`config.mk`:
```
export PLATFORM = ihp-sg13g2
export DESIGN_NAME = key_debounce_bank_flat
export DESIGN_NICKNAME = d
export VERILOG_FILES = /design/src/rtl/key_debounce_bank_if.sv /design/src/rtl/key_debounce_bank.sv /design/src/flat_wrapper.sv
export SDC_FILE = /design/constraint.sdc
export NUM_CORES = 1
export LEC_CHECK = 0
export ABC_AREA = 1
export BUFFER_PORTS_ARGS = -buffer_cell sg13g2_buf_2
export CORE_UTILIZATION = 40
export DETAILED_ROUTE_END_ITERATION = 6
export GPL_TIMING_DRIVEN = 0
export SYNTH_ARGS = -nofsm -noshare
export SYNTH_HDL_FRONTEND = slang
export SYNTH_SLANG_ARGS = --single-unit
```
`constraint.sdc`:
```
create_clock -name SYSCLK -period 1.9 [get_ports SYSCLK]
set_input_delay 0.285 -clock SYSCLK [delete_from_list [all_inputs] [get_ports SYSCLK]]
set_output_delay 0.285 -clock SYSCLK [all_outputs]
set_load 0.01 [all_outputs]
```
`src/rtl/key_debounce_bank_if.sv`:
```
// rtl/key_debounce_bank_if.sv - key pin and debounced-event bundle for key_debounce_bank
//
// Purpose: groups the raw key pins and the per-channel debounced outputs
//   of key_debounce_bank into one bundle.
// Signals (each N_KEYS wide):
//   key            raw asynchronous key pins
//   key_level      debounced pressed level, 1 = pressed
//   press_pulse    1-cycle strobe on debounced press
//   release_pulse  1-cycle strobe on debounced release
//   toggle         flips on each debounced release
//   long_pulse     1-cycle strobe when a press is held long enough
// Modports:
//   master  debouncer side (takes key, drives the event outputs)
//   slave   pin/consumer side (drives key, observes the event outputs)
interface key_debounce_bank_if #(
  parameter int N_KEYS = 2
);
  logic [N_KEYS-1:0] key;
  logic [N_KEYS-1:0] key_level;
  logic [N_KEYS-1:0] press_pulse;
  logic [N_KEYS-1:0] release_pulse;
  logic [N_KEYS-1:0] toggle;
  logic [N_KEYS-1:0] long_pulse;

  modport master (
    input  key,
    output key_level, press_pulse, release_pulse, toggle, long_pulse
  );

  modport slave (
    output key,
    input  key_level, press_pulse, release_pulse, toggle, long_pulse
  );
endinterface

```
`src/rtl/key_debounce_bank.sv`:
```
// rtl/key_debounce_bank.sv - multi-channel push-button debouncer with press/release/toggle/long-press events
//
// Purpose: each channel synchronises one raw key pin, rejects bounce shorter
//   than DEB_CYCLES synchronised samples and reports a debounced level,
//   press/release strobes and a toggle bit. Channels are fully independent.
// Ports:
//   SYSCLK  in  system clock, all logic on rising edge
//   RST_N   in  asynchronous active-low reset
//   bus     key_debounce_bank_if.master: key in; key_level, press_pulse,
//           release_pulse, toggle, long_pulse out (all registered)
// Build option:
//   LONG_PRESS_EN  when defined, a per-channel hold counter issues one
//                  long_pulse after LONG_CYCLES in HELD; otherwise long_pulse = 0.
module key_debounce_bank #(
  parameter int N_KEYS         = 2,
  parameter int DEB_CYCLES     = 1000000,
  parameter int KEY_ACTIVE_LOW = 1,
  parameter int TOGGLE_INIT    = 0,
  parameter int LONG_CYCLES    = 100000000
) (
  input  logic                 SYSCLK,
  input  logic                 RST_N,
  key_debounce_bank_if.master  bus
);

  localparam int MAX_CYCLES = (DEB_CYCLES > LONG_CYCLES) ? DEB_CYCLES : LONG_CYCLES;
  localparam int CW         = $clog2(MAX_CYCLES + 1);

  localparam logic [CW-1:0] CNT_ONE  = CW'(1);
  localparam logic [CW-1:0] DEB_LAST = CW'(DEB_CYCLES - 1);
  localparam logic          TOG_INIT = (TOGGLE_INIT != 0);

  localparam logic [1:0] S_IDLE         = 2'd0;
  localparam logic [1:0] S_PRESS_WAIT   = 2'd1;
  localparam logic [1:0] S_HELD         = 2'd2;
  localparam logic [1:0] S_RELEASE_WAIT = 2'd3;

  logic [N_KEYS-1:0] pin_pressed;
  logic [N_KEYS-1:0] sync1_q;
  logic [N_KEYS-1:0] sync2_q;

  logic [1:0]        state_q [N_KEYS];
  logic [CW-1:0]     cnt_q   [N_KEYS];
  logic [N_KEYS-1:0] level_q;
  logic [N_KEYS-1:0] press_q;
  logic [N_KEYS-1:0] release_q;
  logic [N_KEYS-1:0] toggle_q;

`ifdef LONG_PRESS_EN
  localparam logic [CW-1:0] LONG_C    = CW'(LONG_CYCLES);
  localparam logic [CW-1:0] LONG_LAST = CW'(LONG_CYCLES - 1);
  logic [CW-1:0]     hold_q [N_KEYS];
  logic [N_KEYS-1:0] long_q;
`endif

  // Normalise polarity before synchronising so every flop below means "pressed".
  assign pin_pressed = (KEY_ACTIVE_LOW != 0) ? ~bus.key : bus.key;

  always_ff @(posedge SYSCLK or negedge RST_N) begin
    if (!RST_N) begin
      sync1_q <= '0;
      sync2_q <= '0;
    end else begin
      sync1_q <= pin_pressed;
      sync2_q <= sync1_q;
    end
  end

  always_ff @(posedge SYSCLK or negedge RST_N) begin
    if (!RST_N) begin
      for (int i = 0; i < N_KEYS; i++) begin
        state_q[i] <= S_IDLE;
        cnt_q[i]   <= '0;
`ifdef LONG_PRESS_EN
        hold_q[i]  <= '0;
`endif
      end
      level_q   <= '0;
      press_q   <= '0;
      release_q <= '0;
      toggle_q  <= {N_KEYS{TOG_INIT}};
`ifdef LONG_PRESS_EN
      long_q    <= '0;
`endif
    end else begin
      for (int i = 0; i < N_KEYS; i++) begin
        press_q[i]   <= 1'b0;
        release_q[i] <= 1'b0;
`ifdef LONG_PRESS_EN
        long_q[i]    <= 1'b0;
`endif
        case (state_q[i])
          S_IDLE: begin
            if (sync2_q[i]) begin
              state_q[i] <= S_PRESS_WAIT;
              cnt_q[i]   <= CNT_ONE;
            end
          end
          S_PRESS_WAIT: begin
            if (!sync2_q[i]) begin
              state_q[i] <= S_IDLE;
              cnt_q[i]   <= '0;
            end else if (cnt_q[i] >= DEB_LAST) begin
              // This sample is the DEB_CYCLES-th consecutive pressed one.
              state_q[i] <= S_HELD;
              cnt_q[i]   <= '0;
              level_q[i] <= 1'b1;
              press_q[i] <= 1'b1;
`ifdef LONG_PRESS_EN
              hold_q[i]  <= '0;
`endif
            end else begin
              cnt_q[i] <= cnt_q[i] + CNT_ONE;
            end
          end
          S_HELD: begin
            if (!sync2_q[i]) begin
              state_q[i] <= S_RELEASE_WAIT;
              cnt_q[i]   <= CNT_ONE;
            end
`ifdef LONG_PRESS_EN
            // Saturates at LONG_CYCLES so a single press yields one strobe.
            else if (hold_q[i] < LONG_C) begin
              hold_q[i] <= hold_q[i] + CNT_ONE;
              if (hold_q[i] == LONG_LAST)
                long_q[i] <= 1'b1;
            end
`endif
          end
          S_RELEASE_WAIT: begin
            if (sync2_q[i]) begin
              // Release bounce: back to HELD, hold counter keeps its progress.
              state_q[i] <= S_HELD;
              cnt_q[i]   <= '0;
            end else if (cnt_q[i] >= DEB_LAST) begin
              state_q[i]   <= S_IDLE;
              cnt_q[i]     <= '0;
              level_q[i]   <= 1'b0;
              release_q[i] <= 1'b1;
              toggle_q[i]  <= ~toggle_q[i];
            end else begin
              cnt_q[i] <= cnt_q[i] + CNT_ONE;
            end
          end
          default: begin
            state_q[i] <= S_IDLE;
            cnt_q[i]   <= '0;
          end
        endcase
      end
    end
  end

  assign bus.key_level     = level_q;
  assign bus.press_pulse   = press_q;
  assign bus.release_pulse = release_q;
  assign bus.toggle        = toggle_q;
`ifdef LONG_PRESS_EN
  assign bus.long_pulse    = long_q;
`else
  assign bus.long_pulse    = '0;
`endif

endmodule

```
`src/flat_wrapper.sv`:
```
// flat-port wrapper written by rule: the top's interface ports become plain ports
module key_debounce_bank_flat 
#(
  parameter int N_KEYS         = 2,
  parameter int DEB_CYCLES     = 1000000,
  parameter int KEY_ACTIVE_LOW = 1,
  parameter int TOGGLE_INIT    = 0,
  parameter int LONG_CYCLES    = 100000000
)
  (SYSCLK, RST_N, bus_key, bus_key_level, bus_press_pulse, bus_release_pulse, bus_toggle, bus_long_pulse);
  key_debounce_bank_if #(.N_KEYS(N_KEYS)) bus_i ();
  input  logic SYSCLK;
  input  logic RST_N;
  input wire logic [$bits(bus_i.key)-1:0] bus_key;
  output wire logic [$bits(bus_i.key_level)-1:0] bus_key_level;
  output wire logic [$bits(bus_i.press_pulse)-1:0] bus_press_pulse;
  output wire logic [$bits(bus_i.release_pulse)-1:0] bus_release_pulse;
  output wire logic [$bits(bus_i.toggle)-1:0] bus_toggle;
  output wire logic [$bits(bus_i.long_pulse)-1:0] bus_long_pulse;
  assign bus_i.key = bus_key;
  assign bus_key_level = bus_i.key_level;
  assign bus_press_pulse = bus_i.press_pulse;
  assign bus_release_pulse = bus_i.release_pulse;
  assign bus_toggle = bus_i.toggle;
  assign bus_long_pulse = bus_i.long_pulse;
  key_debounce_bank #(.N_KEYS(N_KEYS), .DEB_CYCLES(DEB_CYCLES), .KEY_ACTIVE_LOW(KEY_ACTIVE_LOW), .TOGGLE_INIT(TOGGLE_INIT), .LONG_CYCLES(LONG_CYCLES)) u_core (.SYSCLK(SYSCLK), .RST_N(RST_N), .bus(bus_i));
endmodule
```
# Yosys cells after proc, flatten, opt, wreduce, memory -nomap -nowiden
# Cells that the tools add are included.
# Widths: inputs -> output; s select.
# op_classes
reduce_logical	12
mux	46
n_eq_ne	22
magnitude_cmp	2
addsub	2
bitwise_logic	5
# ops
op	count
$mux 27	10
$pmux 27 s4	2
$add 27x1->27 const B	2
$ge 27x20->1 const B	2
$mux 2	12
$mux 1	18
$ne 2x1->1 const B	8
$pmux 2 s4	2
$reduce_and 5->1	2
$eq 2x2->1 const B	4
$ne 2x2->1 const B	4
$reduce_and 4->1	2
$ne 3x1->1 const B	2
$ne 3x3->1 const B	2
$reduce_and 3->1	2
$eq 2x1->1 const B	2
$logic_not 2->1	2
$not 1->1	4
$pmux 1 s2	2
$reduce_and 2->1	2
$reduce_bool 2->1	2
$not 2->2	1
# word_totals
elab_cells	101
ff_bits	70

# Longest topological paths before layout
# Gate-level depths: netlist (run 1).
# logic_depth
depth_word	4
mapped_depth	12
mapped_depth_nobuf	12

# Worst setup path after synthesis (run 1)
# Ideal clock, no wire load.
# synth_timing
path_kind	register -> register
start	register u_core.cnt_q[27] (netlist name)
end	register u_core.cnt_q[45] (netlist name)
setup_slack_ns	0.531
setup_time_ns	0.118
path_stages_with_launch	12
arrival_time_ns	1.251
period_less_slack_ns	1.369
n_path_buf	0
required_ns	1.782
path_cell_list	dfrbpq_1 -> nand2_2 -> nor2b_2 -> nand3_1 -> nor3_2 -> nand3_1 -> nor3_2 -> nand2_2 -> nor3_2 -> nand2b_2 -> nand2_2 -> nor2_2
# synth_via
elab_chain_cells	4
word_cells_on_any_way	6
classes_between	add/sub (1); order compare (1); mux (4)
# synth_rtl
element	line	source
start: declaration	key_debounce_bank.sv:43	logic [CW-1:0] cnt_q [N_KEYS];
start signal: indexed assignment	key_debounce_bank.sv:113	cnt_q[i] <= cnt_q[i] + CNT_ONE;
start signal: indexed assignment	key_debounce_bank.sv:142	cnt_q[i] <= cnt_q[i] + CNT_ONE;
$add 27x1->27 / $ge 27x20->1 (equally long branches)	n/a	
$mux 27 *	key_debounce_bank.sv:103, key_debounce_bank.sv:135	
$mux 27, on equally long branches	key_debounce_bank.sv:131, key_debounce_bank.sv:100	
$pmux 27 s4 *	key_debounce_bank.sv:92	case (state_q[i])
# Mark *: on every way between the ends. The rest lies on a longest branch, timed or not.
# A chain may end at the register's enable or synchronous reset.

# Final worst setup path (run 1)
# layout_timing
start	register u_core.cnt_q[27] (netlist name)
end	register u_core.cnt_q[41] (netlist name)
# The elaborated chain is that of the path after synthesis.

==> impl_table.tex, run 1 <==
\begin{tabular}{lr}
\hline
Metric & Value \\
\hline
\multicolumn{2}{l}{\textbf{Place}} \\
\quad Estimated wirelength of the detail-placed design & between 4000 and 5000 um \\
\quad IO buf count & 11 \\
\quad Cell area reported after detailed placement & just under 5000 um\^{}2 \\
\quad Weighted congestion reported at the end of routability-driven placement & roughly 0.45 \\
\multicolumn{2}{l}{\textbf{Clock tree}} \\
\quad Post-CTS clock slew at the launch and capture registers of the worst setup and hold paths & around 0.050 ns \\
\quad Post-CTS Hold Fix Bufs & 0 \\
\quad Clk sink count & 56 \\
\quad Largest buffer count on any clock path & 2 \\
\quad Clock root buffer master & sg13g2\_buf\_4 \\
\quad Number of levels in the clock H-tree & 3 \\
\quad Worst skew pair latency & $\sim$0.23 ns \\
\quad Clock tree from TritonCTS & done \\
\quad Number of buffers added by the clock tree synthesis step & 9 \\
\multicolumn{2}{l}{\textbf{Die}} \\
\quad N\_taps & 0 \\
\quad Effective utilization at floorplan & 0.4123 \\
\quad Die area & a little over 20000 um\^{}2 \\
\quad Placeable core region & $\sim$11000 um\^{}2 \\
\quad Ports placed on the boundary & 14 \\
\quad Vertical die dimension & approximately 140 um \\
\quad Rows & 28 \\
\quad Die width & approximately 140 um \\
\multicolumn{2}{l}{\textbf{Timing}} \\
\quad Max-fanout violation count & 0 \\
\quad Final Slew Violations & 0 \\
\quad Clock Skew & 0.01032 ns \\
\quad Pin slew with the least headroom to its limit & around 0.37 ns \\
\quad Unrepaired setup endpoints after global routing & false \\
\quad Post-Route Hold Slack & 0.1580 ns \\
\quad Max transition margin & 0.8505 \\
\quad Final worst path period need & between 1.5 and 2 ns \\
\quad Fin Setup TNS & 0 ns \\
\quad Hold Vio Cnt, Final & 0 \\
\quad Upper clock frequency limit & about 0.61 GHz \\
\quad Setup-violating endpoint count in the final report & 0 \\
\quad Tcrit/Tclk final & 0.8671 \\
\multicolumn{2}{l}{\textbf{Critical path}} \\
\quad R2r setup slk & between 0.2 and 0.3 ns \\
\quad Crit Reg-Reg Endpoint & u\_core.cnt\_q[41] \\
\quad Maximum fanout count along the critical path & 8 \\
\quad Element type at the critical path end & flop \\
\quad Worst flop-to-flop path startpoint & u\_core.cnt\_q[27] \\
\quad Req. time, crit path & roughly 2 ns \\
\quad Class of the most critical setup path & flop to flop \\
\quad Worst-case reg-to-reg path depth & 13 \\
\quad Arrival time worst endpoint & about 1.8 ns \\
\quad Crit start category & flop \\
\multicolumn{2}{l}{\textbf{Detailed routing}} \\
\quad DR vias/cell & 6.043 \\
\quad Pre-antenna DRT Iters & 4 \\
\quad Overall via count from detail\_route & slightly below 2000 \\
\quad Drt initial violations & 83 \\
\quad Residual DRC count & 0 \\
\quad Post-Route WL & 6746 um \\
\quad DR WL/cell & 20.63 um \\
\quad Number of nets still failing antenna checks after routing & 0 \\
\multicolumn{2}{l}{\textbf{Global route}} \\
\quad Initial antenna violation count & 0 \\
\quad Via count of the first global-routing pass & slightly above 2000 \\
\quad Total routing resource utilization after global routing & 0.04982 \\
\quad Remaining global-route overflow & 0 \\
\quad First-pass GRT wire length & between 10000 and 15000 um \\
\quad Pin count of the biggest net entering global routing & 9 \\
\multicolumn{2}{l}{\textbf{Layout}} \\
\quad Layout filler cell count & just over 700 \\
\quad Final Instance Area & slightly above 5000 um\^{}2 \\
\quad Count of antenna diodes in the layout & 0 \\
\quad Area growth syn-to-layout & 6.899\% \\
\quad Fraction of the core area covered by cells at the end of the flow & 0.4407 \\
\quad Nets & 333 \\
\quad Proportion of layout cells with a drive suffix above 1 & 0.1193 \\
\multicolumn{2}{l}{\textbf{Flow run}} \\
\quad Max Cap Violations & 0 \\
\multicolumn{2}{l}{\textbf{Worst hold path}} \\
\quad Endpoint of the worst hold-timing path & u\_core.sync1\_q[0] \\
\quad Startpoint of the lowest-slack hold path & bus\_key[0] \\
\quad Worst Hold Class & input port to flop \\
\quad Worst hold path cell count & 2 \\
\multicolumn{2}{l}{\textbf{Pwr}} \\
\quad Power density over cell area & 506.5 nW/um\^{}2 \\
\quad Clock group share of total power & 0.162 \\
\quad Standby leakage power & between 400 and 500 nW \\
\quad IR Drop Worst-Case VDD & roughly 4800 uV \\
\quad Relative contribution of combinational cells to total power & 0.151 \\
\quad Part of the power in registers & 0.686 \\
\quad Internal portion of total power & around 2 mW \\
\quad Switching portion of total power & 0.2164 \\
\quad Total net switching power & about 0.55 mW \\
\multicolumn{2}{l}{\textbf{Logic synthesis}} \\
\quad Register area share after synthesis & 0.5795 \\
\quad Cell area after synthesis & 4734 um\^{}2 \\
\quad Synth cell count leaders & 56 x sg13g2\_dfrbpq\_1, 48 x sg13g2\_nor2\_1, 40 x sg13g2\_nor3\_1, 39 x sg13g2\_inv\_1, 26 x sg13g2\_nand2\_1 \\
\quad Top flip-flop cell by instance count after synthesis & sg13g2\_dfrbpq\_1 \\
\quad FF+latch count, synth & 56 \\
\quad Cell types with the largest area share after synthesis & sg13g2\_dfrbpq\_1 58\%, sg13g2\_nor3\_1 7.7\%, sg13g2\_nor2\_1 7.4\% \\
\quad Post-Syn Instances & about 290 \\
\quad Cell with the most instances after synthesis & sg13g2\_dfrbpq\_1 \\
\quad Count of unique library cells instantiated by Yosys & 26 \\
\quad Fraction of synthesized cell area taken by the top area cell type & 0.5795 \\
\quad Synth Warn \# & 1 \\
\quad Top cell type by total area after synthesis & sg13g2\_dfrbpq\_1 \\
\quad Synthesized area per cell & between 15 and 20 um\^{}2 \\
\multicolumn{2}{l}{\textbf{Run status}} \\
\quad Result of the run & finished, final reports clean \\
\hline
\end{tabular}
==> sequential cells by signal, indices dropped and copies added (netlist names) <==
name and flops:
u_core.bus.press_pulse 2, u_core.state_q 4, u_core.bus.toggle 2, u_core.cnt_q 40, u_core.bus.key_level 2, u_core.sync1_q 2, u_core.bus.release_pulse 2, u_core.sync2_q 2
==> per-stage QoR <==
| stage | setup WS [ns] | cells | power, mW |
|---|---|---|---|
| final | 0.2526 | 327 | 2.563 |
| after global routing | 0.04626 | 327 | 2.682 |
| after CTS | 0.1715 | 327 | 2.582 |
| after detailed placement | 0.1921 | 318 | 2.167 |
| after global placement | 0.2619 | 306 | 2.143 |
| after floorplan | 0.5306 | 295 | 2.045 |
==> placed cells by master, fill, tap and decap left out, drive strengths merged <==
cell type	count
inv	39
and3	1
a22oi	1
nor2	50
buf	37
a21oi	17
nor4	4
xor2	2
o21ai	9
nand4	5
and2	5
nor2b	6
nand3b	1
dfrbpq	56
nor3	46
nand2b	6
nand2	31
nand3	9
tielo	2
==> final cells by class <==
cell class / instances / area [um^2] / share of cell area
inverters: 39 / 214.1 / 0.04231
multi-input cells: 193 / 1727 / 0.3413
clock buffers: 9 / 130.6 / 0.02582
repair buffers: 23 / 186.9 / 0.03693
flip-flops and latches: 56 / 2743 / 0.5421
tie cells: 2 / 14.52 / 0.002868
plain buffers: 5 / 43.55 / 0.008605
==> power groups by stage <==
stage	logic (mW)	clock network (mW)	registers (mW)
floorplan	0.272	0	1.77
global placement	0.361	0	1.78
detailed placement	0.382	0	1.78
CTS	0.387	0.436	1.76
global route	0.442	0.473	1.77
finish	0.388	0.416	1.76
==> kinds of logic after synthesis <==
kind of cell           count (synthesis)  share of synthesized area
buffers and inverters                 44                    0.05404
AND/OR/NAND/NOR                      164                     0.3055
flip-flops                            56                     0.5795
XOR/XNOR                               2                   0.006133
other                                  1                   0.001533
AO/OA/AOI/OAI                         27                    0.05327
==> worst max path at each step <==
stage	from	end	slack, ns
finish	u_core.cnt_q[27]	u_core.cnt_q[41]	0.25
global route	u_core.cnt_q[27]	u_core.cnt_q[37]	0.05
CTS	u_core.cnt_q[27]	u_core.cnt_q[41]	0.17
detailed placement	u_core.cnt_q[27]	u_core.cnt_q[41]	0.19
global placement	u_core.cnt_q[27]	u_core.cnt_q[41]	0.26
floorplan	u_core.cnt_q[27]	u_core.cnt_q[45]	0.53
==> worst max-delay path, cell delays in order, from the launching register on <==
cell,delay [ns]
sg13g2_dfrbpq_1,0.23
sg13g2_nand2_2,0.08
sg13g2_nor2b_2,0.08
sg13g2_nand2_1,0.09
sg13g2_a21oi_1,0.09
sg13g2_nor2b_1,0.05
sg13g2_o21ai_1,0.09
sg13g2_nand2_1,0.13
sg13g2_nand2_1,0.08
sg13g2_nand2_1,0.13
sg13g2_inv_2,0.13
sg13g2_buf_1,0.12
sg13g2_buf_1,0.17
sg13g2_nor3_1,0.07
==> repair_timing <==
item,CTS,global route
setup endpoints to repair,0,7
gates resized for setup,0,1
endpoints found under the hold margin,0,0
setup buffers,0,0
==> metal layers <==
metal	wire, um	vias up	global-route usage
Metal5	0	-	0
Metal4	135	0	0
Metal3	3145	33	0.08212
Metal2	3465	873	0.1215
Metal1	-	1070	-
Note: power is estimated with default switching activity, not from simulation.
==> run 2: changes to the inputs <==
--- a/config.mk
+++ b/config.mk
@@ -5,7 +5,6 @@
 export SDC_FILE = /design/constraint.sdc
 export NUM_CORES = 1
 export LEC_CHECK = 0
-export ABC_AREA = 1
 export BUFFER_PORTS_ARGS = -buffer_cell sg13g2_buf_2
 export CORE_UTILIZATION = 40
 export DETAILED_ROUTE_END_ITERATION = 6
==> constraint.sdc (replaced) <==
create_clock -name SYSCLK -period 1.38 [get_ports SYSCLK]
set_input_delay 0.207 -clock SYSCLK [delete_from_list [all_inputs] [get_ports SYSCLK]]
set_output_delay 0.207 -clock SYSCLK [all_outputs]
set_load 0.01 [all_outputs]
==> impl_table.tex, run 2 <==
\begin{tabular}{lr}
\hline
Metric & Value \\
\hline
\multicolumn{2}{l}{\textbf{Timing}} \\
\quad Final worst path period need & around 1.3 ns \\
\quad Hold Vio Cnt, Final & 0 \\
\quad Post-Route Hold Slack & 0.08006 ns \\
\quad Setup-violating endpoint count in the final report & 0 \\
\quad Max transition margin & 0.9004 \\
\quad Final Slew Violations & 0 \\
\quad Max-fanout violation count & 0 \\
\quad Clock Skew & a little under 0.009 ns \\
\quad Unrepaired setup endpoints after global routing & true \\
\quad Upper clock frequency limit & approximately 0.76 GHz \\
\quad Worst-case setup margin in the final layout & roughly 0.065 ns \\
\quad Pin slew with the least headroom to its limit & approximately 0.25 ns \\
\quad Tcrit/Tclk final & 0.9528 \\
\multicolumn{2}{l}{\textbf{Die}} \\
\quad Placeable core region & about 14000 um\^{}2 \\
\quad Die width & roughly 150 um \\
\quad Die area & 23590 um\^{}2 \\
\quad Effective utilization at floorplan & 0.4065 \\
\quad Ports placed on the boundary & 14 \\
\quad Rows & 31 \\
\quad Vertical die dimension & roughly 150 um \\
\quad N\_taps & 0 \\
\multicolumn{2}{l}{\textbf{Logic synthesis}} \\
\quad Post-Syn Instances & roughly 350 \\
\quad Cell types with the largest area share after synthesis & sg13g2\_dfrbpq\_1 49\%, sg13g2\_nand3\_1 7.1\%, sg13g2\_nand4\_1 6.6\% \\
\quad Top cell type by total area after synthesis & sg13g2\_dfrbpq\_1 \\
\quad Synth cell count leaders & 56 x sg13g2\_dfrbpq\_1, 44 x sg13g2\_nand3\_1, 34 x sg13g2\_nand2\_1, 34 x sg13g2\_nand4\_1, 25 x sg13g2\_and2\_1 \\
\quad Register area share after synthesis & 0.4877 \\
\quad Synthesized area per cell & 15.89 um\^{}2 \\
\quad FF+latch count, synth & 56 \\
\quad Cell area after synthesis & about 5600 um\^{}2 \\
\quad Synth Warn \# & 1 \\
\quad Cell with the most instances after synthesis & sg13g2\_dfrbpq\_1 \\
\quad Count of unique library cells instantiated by Yosys & 32 \\
\quad Top flip-flop cell by instance count after synthesis & sg13g2\_dfrbpq\_1 \\
\quad Fraction of synthesized cell area taken by the top area cell type & 0.4877 \\
\multicolumn{2}{l}{\textbf{Worst hold path}} \\
\quad Startpoint of the lowest-slack hold path & bus\_key[1] \\
\quad Worst Hold Class & input port to flop \\
\multicolumn{2}{l}{\textbf{Layout}} \\
\quad Count of antenna diodes in the layout & 0 \\
\quad Biggest regs & u\_core.cnt\_q (40), u\_core.state\_q (4) \\
\quad Sequential cell area & 2769 um\^{}2 \\
\quad Largest register by flop count & u\_core.cnt\_q \\
\quad Most frequent cells in the layout & 53 x sg13g2\_buf\_1, 44 x sg13g2\_nand3\_1, 42 x sg13g2\_dfrbpq\_1 \\
\quad Layout filler cell count & 845 \\
\quad Area used by multi-input combinational logic & between 2000 and 3000 um\^{}2 \\
\quad Proportion of layout cells with a drive suffix above 1 & 0.1574 \\
\quad Most common cell after layout, fill and taps aside & sg13g2\_buf\_1 \\
\quad Max FFs per register & 40 \\
\quad Nets & 438 \\
\quad Area growth syn-to-layout & 14.81\% \\
\multicolumn{2}{l}{\textbf{Global route}} \\
\quad Remaining global-route overflow & 0 \\
\quad First-pass GRT wire length & 16610 um \\
\quad Pin count of the biggest net entering global routing & 9 \\
\quad Total routing resource utilization after global routing & 0.05966 \\
\quad Initial antenna violation count & 0 \\
\quad Via count of the first global-routing pass & around 2600 \\
\multicolumn{2}{l}{\textbf{Critical path}} \\
\quad Class of the most critical setup path & flop to flop \\
\quad Worst setup path startpoint & u\_core.cnt\_q[28] \\
\quad Req. time, crit path & about 1.5 ns \\
\quad Element type at the critical path end & flop \\
\quad Crit start category & flop \\
\quad Worst flop-to-flop path startpoint & u\_core.cnt\_q[28] \\
\quad Arrival time worst endpoint & between 1 and 1.5 ns \\
\quad Maximum fanout count along the critical path & 6 \\
\multicolumn{2}{l}{\textbf{Place}} \\
\quad Estimated wirelength of the detail-placed design & 7357 um \\
\quad Post-placement setup slack & -0.1567 ns \\
\quad Weighted congestion reported at the end of routability-driven placement & 0.4613 \\
\quad IO buf count & 11 \\
\multicolumn{2}{l}{\textbf{Detailed routing}} \\
\quad Pre-antenna DRT Iters & 4 \\
\quad Overall via count from detail\_route & about 2800 \\
\quad Number of nets still failing antenna checks after routing & 0 \\
\quad Post-Route WL & a little over 10000 um \\
\quad DR vias/cell & between 6 and 7 \\
\quad Residual DRC count & 0 \\
\quad DR WL/cell & 23.95 um \\
\quad Drt initial violations & between 150 and 200 \\
\multicolumn{2}{l}{\textbf{Pwr}} \\
\quad Power density over cell area & slightly above 500 nW/um\^{}2 \\
\quad IR Drop Worst-Case VDD & between 4000 and 5000 uV \\
\quad Standby leakage power & 488.3 nW \\
\multicolumn{2}{l}{\textbf{Clock tree}} \\
\quad Largest buffer count on any clock path & 2 \\
\quad Post-CTS Hold Fix Bufs & 0 \\
\quad Number of buffers added by the clock tree synthesis step & 9 \\
\quad Number of levels in the clock H-tree & 3 \\
\quad Post-CTS clock slew at the launch and capture registers of the worst setup and hold paths & around 0.050 ns \\
\quad Worst skew pair latency & 0.23 ns \\
\quad Clk sink count & 56 \\
\quad Clock tree from TritonCTS & done \\
\quad Clock root buffer master & sg13g2\_buf\_4 \\
\multicolumn{2}{l}{\textbf{Run status}} \\
\quad Result of the run & finished, final reports clean \\
\multicolumn{2}{l}{\textbf{Flow run}} \\
\quad Max Cap Violations & 0 \\
\hline
\end{tabular}
==> run 2: worst max-delay path, cell delays in order (launching register included) <==
cell and delay [ns]:
sg13g2_dfrbpq_2 0.20, sg13g2_and3_1 0.15, sg13g2_buf_8 0.08, sg13g2_nand2_2 0.05, sg13g2_a221oi_1 0.19, sg13g2_buf_4 0.16, sg13g2_buf_8 0.08, sg13g2_o21ai_1 0.13
sg13g2_buf_2 0.12, sg13g2_nor2_2 0.05
==> run 2: cell type report <==
type | count | area share
sequential | 56 | 0.4288
inverter | 20 | 0.01686
timing repair buffer | 69 | 0.09666
tie | 2 | 0.002248
clock buffer | 9 | 0.02023
multi-input combinational | 255 | 0.4004
buffer | 21 | 0.03484
==> run 2: logic make-up (layout without fill, tap and decap cells) <==
family,after synthesis,count (layout),share of synthesized area
AND/OR/NAND/NOR,208,208,0.3500
multiplexers,3,3,0.009677
buffers and inverters,42,119,0.05645
XOR/XNOR,21,21,0.05419
flip-flops,56,56,0.4877
other,1,2,0.001290
AO/OA/AOI/OAI,23,23,0.04064
==> run 2: metal layers <==
layer | global-route usage | wire length (um) | vias up
Metal2 | 0.1672 | 5958 | 1275
Metal3 | 0.08146 | 3950 | 86
Metal5 | 0 | 0 | -
Metal1 | - | - | 1451
Metal4 | 0.0007776 | 439 | 0
==> run 2: path summary, 6_finish.rpt <==
kind | end | slack, ns | cells after the start
max in group asynchronous | u_core.state_q[0] | 0.34 | 5
setup reg to reg | u_core.bus.release_pulse[0] | 0.07 | 9
setup / recovery | u_core.bus.release_pulse[0] | 0.07 | 9
hold / removal | u_core.sync1_q[1] | 0.08 | 2
min in group asynchronous | u_core.cnt_q[32] | 0.29 | 2
hold reg to reg | u_core.sync2_q[1] | 0.20 | 0
==> run 2: metrics by stage <==
stage	setup TNS, ns	utilization	area, um^2	total power, mW	std cells
floorplan	0	-	5632	2.518	355
global placement	0	0.4142	5732	2.619	366
detailed placement	-3.012	0.4268	5906	2.655	390
CTS	-0.0003607	0.4473	6189	3.249	412
global route	-0.1003	0.4667	6457	3.405	432
finish	0	0.4667	6457	3.281	432
==> run 2: what timing repair did <==
| item | in CTS | in global routing |
|---|---|---|
| endpoints found under the setup margin | 31 | 37 |
| resized for setup | 20 | 30 |
| pin swaps | 4 | 9 |
| setup buffers | 13 | 21 |
==> run 2: where the power goes <==
| group | internal (mW) | switching (mW) |
|---|---|---|
| sequential | 2.28 | 0.0494 |
| clock | 0.241 | 0.345 |
| combinational | 0.130 | 0.239 |
==> run 3: changes to the inputs <==
--- a/config.mk
+++ b/config.mk
@@ -6,7 +6,8 @@
 export NUM_CORES = 1
 export LEC_CHECK = 0
 export BUFFER_PORTS_ARGS = -buffer_cell sg13g2_buf_2
-export CORE_UTILIZATION = 40
+export CORE_MARGIN = 24
+export CORE_UTILIZATION = 38
 export DETAILED_ROUTE_END_ITERATION = 6
 export GPL_TIMING_DRIVEN = 0
 export SYNTH_ARGS = -nofsm -noshare
==> impl_table.tex, run 3 (synthesized netlist as in run 2, its figures left out) <==
\begin{tabular}{lr}
\hline
Metric & Value \\
\hline
\multicolumn{2}{l}{\textbf{Clock tree}} \\
\quad Clock tree from TritonCTS & done \\
\quad Clk sink count & 56 \\
\quad Post-CTS clock slew at the launch and capture registers of the worst setup and hold paths & about 0.050 ns \\
\quad Worst skew pair latency & 0.24 ns \\
\quad Post-CTS Hold Fix Bufs & 0 \\
\quad Number of buffers added by the clock tree synthesis step & 9 \\
\quad Clock root buffer master & sg13g2\_buf\_4 \\
\quad Number of levels in the clock H-tree & 3 \\
\quad Largest buffer count on any clock path & 2 \\
\multicolumn{2}{l}{\textbf{Worst hold path}} \\
\quad Worst Hold Class & input port to flop \\
\quad Worst hold path cell count & 2 \\
\quad Endpoint of the worst hold-timing path & u\_core.sync1\_q[1] \\
\quad Startpoint of the lowest-slack hold path & bus\_key[1] \\
\multicolumn{2}{l}{\textbf{Timing}} \\
\quad Pin slew with the least headroom to its limit & between 0.2 and 0.3 ns \\
\quad Hold Vio Cnt, Final & 0 \\
\quad Upper clock frequency limit & just under 0.8 GHz \\
\quad Final Slew Violations & 0 \\
\quad Fin Setup TNS & 0 ns \\
\quad Clock Skew & 0.01128 ns \\
\quad Unrepaired setup endpoints after global routing & true \\
\quad Max-fanout violation count & 0 \\
\quad Tcrit/Tclk final & 0.9432 \\
\quad Final worst path period need & between 1 and 1.5 ns \\
\quad Setup-violating endpoint count in the final report & 0 \\
\quad Max transition margin & 0.8983 \\
\multicolumn{2}{l}{\textbf{Pwr}} \\
\quad Power density over cell area & 512.0 nW/um\^{}2 \\
\quad Overall power & 3.267 mW \\
\quad IR Drop Worst-Case VDD & $\sim$6100 uV \\
\quad Standby leakage power & about 520 nW \\
\multicolumn{2}{l}{\textbf{Layout}} \\
\quad Finished Layout Cells & roughly 420 \\
\quad Proportion of layout cells with a drive suffix above 1 & 0.1509 \\
\quad Biggest regs & u\_core.cnt\_q (40), u\_core.state\_q (4) \\
\quad Largest register by flop count & u\_core.cnt\_q \\
\quad Nets & 430 \\
\quad Max FFs per register & 40 \\
\quad Count of antenna diodes in the layout & 0 \\
\quad Area growth syn-to-layout & 13.42\% \\
\quad Most frequent cells in the layout & 45 x sg13g2\_buf\_1, 45 x sg13g2\_dfrbpq\_1, 44 x sg13g2\_nand3\_1 \\
\multicolumn{2}{l}{\textbf{Place}} \\
\quad IO buf count & 11 \\
\quad Placed instance count & 390 \\
\quad Weighted congestion reported at the end of routability-driven placement & roughly 0.46 \\
\quad Estimated wirelength of the detail-placed design & 7196 um \\
\multicolumn{2}{l}{\textbf{Global route}} \\
\quad First-pass GRT wire length & between 15000 and 20000 um \\
\quad Initial antenna violation count & 0 \\
\quad Via count of the first global-routing pass & between 2000 and 3000 \\
\quad Total routing resource utilization after global routing & 0.04808 \\
\quad Remaining global-route overflow & 0 \\
\quad Pin count of the biggest net entering global routing & 9 \\
\multicolumn{2}{l}{\textbf{Detailed routing}} \\
\quad Pre-antenna DRT Iters & 4 \\
\quad Metal3 wire length & between 3000 and 4000 um \\
\quad Post-Route WL & about 10000 um \\
\quad Drt initial violations & around 170 \\
\quad Wl on Metal2 & 5572 um \\
\quad Residual DRC count & 0 \\
\quad Metal4 routed wirelength & between 400 and 500 um \\
\quad DR WL/cell & 23.71 um \\
\quad Overall via count from detail\_route & about 2800 \\
\quad Number of nets still failing antenna checks after routing & 0 \\
\quad DR vias/cell & 6.495 \\
\multicolumn{2}{l}{\textbf{Die}} \\
\quad N\_taps & 0 \\
\quad Die area & approximately 29000 um\^{}2 \\
\quad Vertical die dimension & between 150 and 200 um \\
\quad Ports placed on the boundary & 14 \\
\quad Effective utilization at floorplan & 0.3953 \\
\quad Rows & 31 \\
\quad Placeable core region & approximately 14000 um\^{}2 \\
\quad Die width & 169.7 um \\
\multicolumn{2}{l}{\textbf{Critical path}} \\
\quad Class of the most critical setup path & flop to flop \\
\quad Req. time, crit path & 1.50 ns \\
\quad Worst flop-to-flop path startpoint & u\_core.cnt\_q[27] \\
\quad R2r setup slk & about 0.078 ns \\
\quad Element type at the critical path end & flop \\
\quad Crit start category & flop \\
\quad Crit Reg-Reg Endpoint & u\_core.state\_q[3] \\
\quad Arrival time worst endpoint & 1.42 ns \\
\quad Maximum fanout count along the critical path & 7 \\
\quad Worst-case reg-to-reg path depth & 9 \\
\multicolumn{2}{l}{\textbf{Run status}} \\
\quad Result of the run & finished, final reports clean \\
\multicolumn{2}{l}{\textbf{Flow run}} \\
\quad Max Cap Violations & 0 \\
\hline
\end{tabular}
==> run 3: changes by cell type in the layout (fill, tap and decap cells not counted), sizes merged <==
cell | previous run | this run
buf | 99 | 91
==> run 3: power breakdown <==
part	internal [mW]	switching [mW]	total, mW
logic	0.132	0.234	0.366
registers	2.28	0.0452	2.32
clock network	0.241	0.337	0.579
total	2.65	0.616	3.27
==> run 3: timing repair <==
item	in CTS	in global routing
setup endpoints to repair	29	33
pin swaps	4	7
gates resized for setup	16	27
setup buffers	10	15
==> run 3: critical path, cell delays in order (launching register included) <==
cell	delay (ns)
sg13g2_dfrbpq_2	0.21
sg13g2_and3_1	0.13
sg13g2_buf_8	0.08
sg13g2_nand2_2	0.05
sg13g2_a221oi_1	0.18
sg13g2_buf_4	0.16
sg13g2_buf_8	0.08
sg13g2_o21ai_1	0.08
sg13g2_buf_2	0.10
sg13g2_mux2_1	0.13
==> run 3: worst max-delay path by stage <==
stage	from	endpoint	slack [ns]	cells after the start
after floorplan	u_core.cnt_q[27]	u_core.state_q[3]	0.20	7
after global placement	u_core.cnt_q[2]	u_core.cnt_q[15]	0.04	7
after detailed placement	u_core.state_q[3]	u_core.cnt_q[44]	-0.15	7
after CTS	u_core.cnt_q[3]	u_core.cnt_q[15]	0.0001	8
after global routing	u_core.cnt_q[27]	u_core.state_q[3]	-0.009	9
final	u_core.cnt_q[27]	u_core.state_q[3]	0.08	9
==> run 3: metal layers <==
layer / part of all wire / global-route usage
Metal2: 0.55 / 0.1260
Metal3: 0.40 / 0.07148
Metal4: 0.049 / 0.001095
Metal5: 0 / 0
==> run 3: area by class of cell <==
| class | instances | area, um^2 |
|---|---|---|
| tie cells | 2 | 14.52 |
| repair buffers | 60 | 567.9 |
| clock buffers | 9 | 130.6 |
| multi-input cells | 255 | 2582 |
| inverters | 20 | 108.9 |
| fillers | 866 | 7851 |
| flip-flops and latches | 56 | 2763 |
| plain buffers | 22 | 212.3 |
==> run 3: per-stage QoR <==
step / setup WS [ns] / instance area, um^2 / utilization / hold WS, ns
after global placement: 0.03995 / 5732 / 0.4028 / 0.1838
after floorplan: 0.1973 / 5632 / - / 0.1836
after CTS: 0.0001090 / 6151 / 0.4322 / 0.06379
after detailed placement: -0.1500 / 5906 / 0.4150 / 0.1863
after global routing: -0.009152 / 6379 / 0.4483 / 0.04482
final: 0.07843 / 6379 / 0.4483 / 0.07999
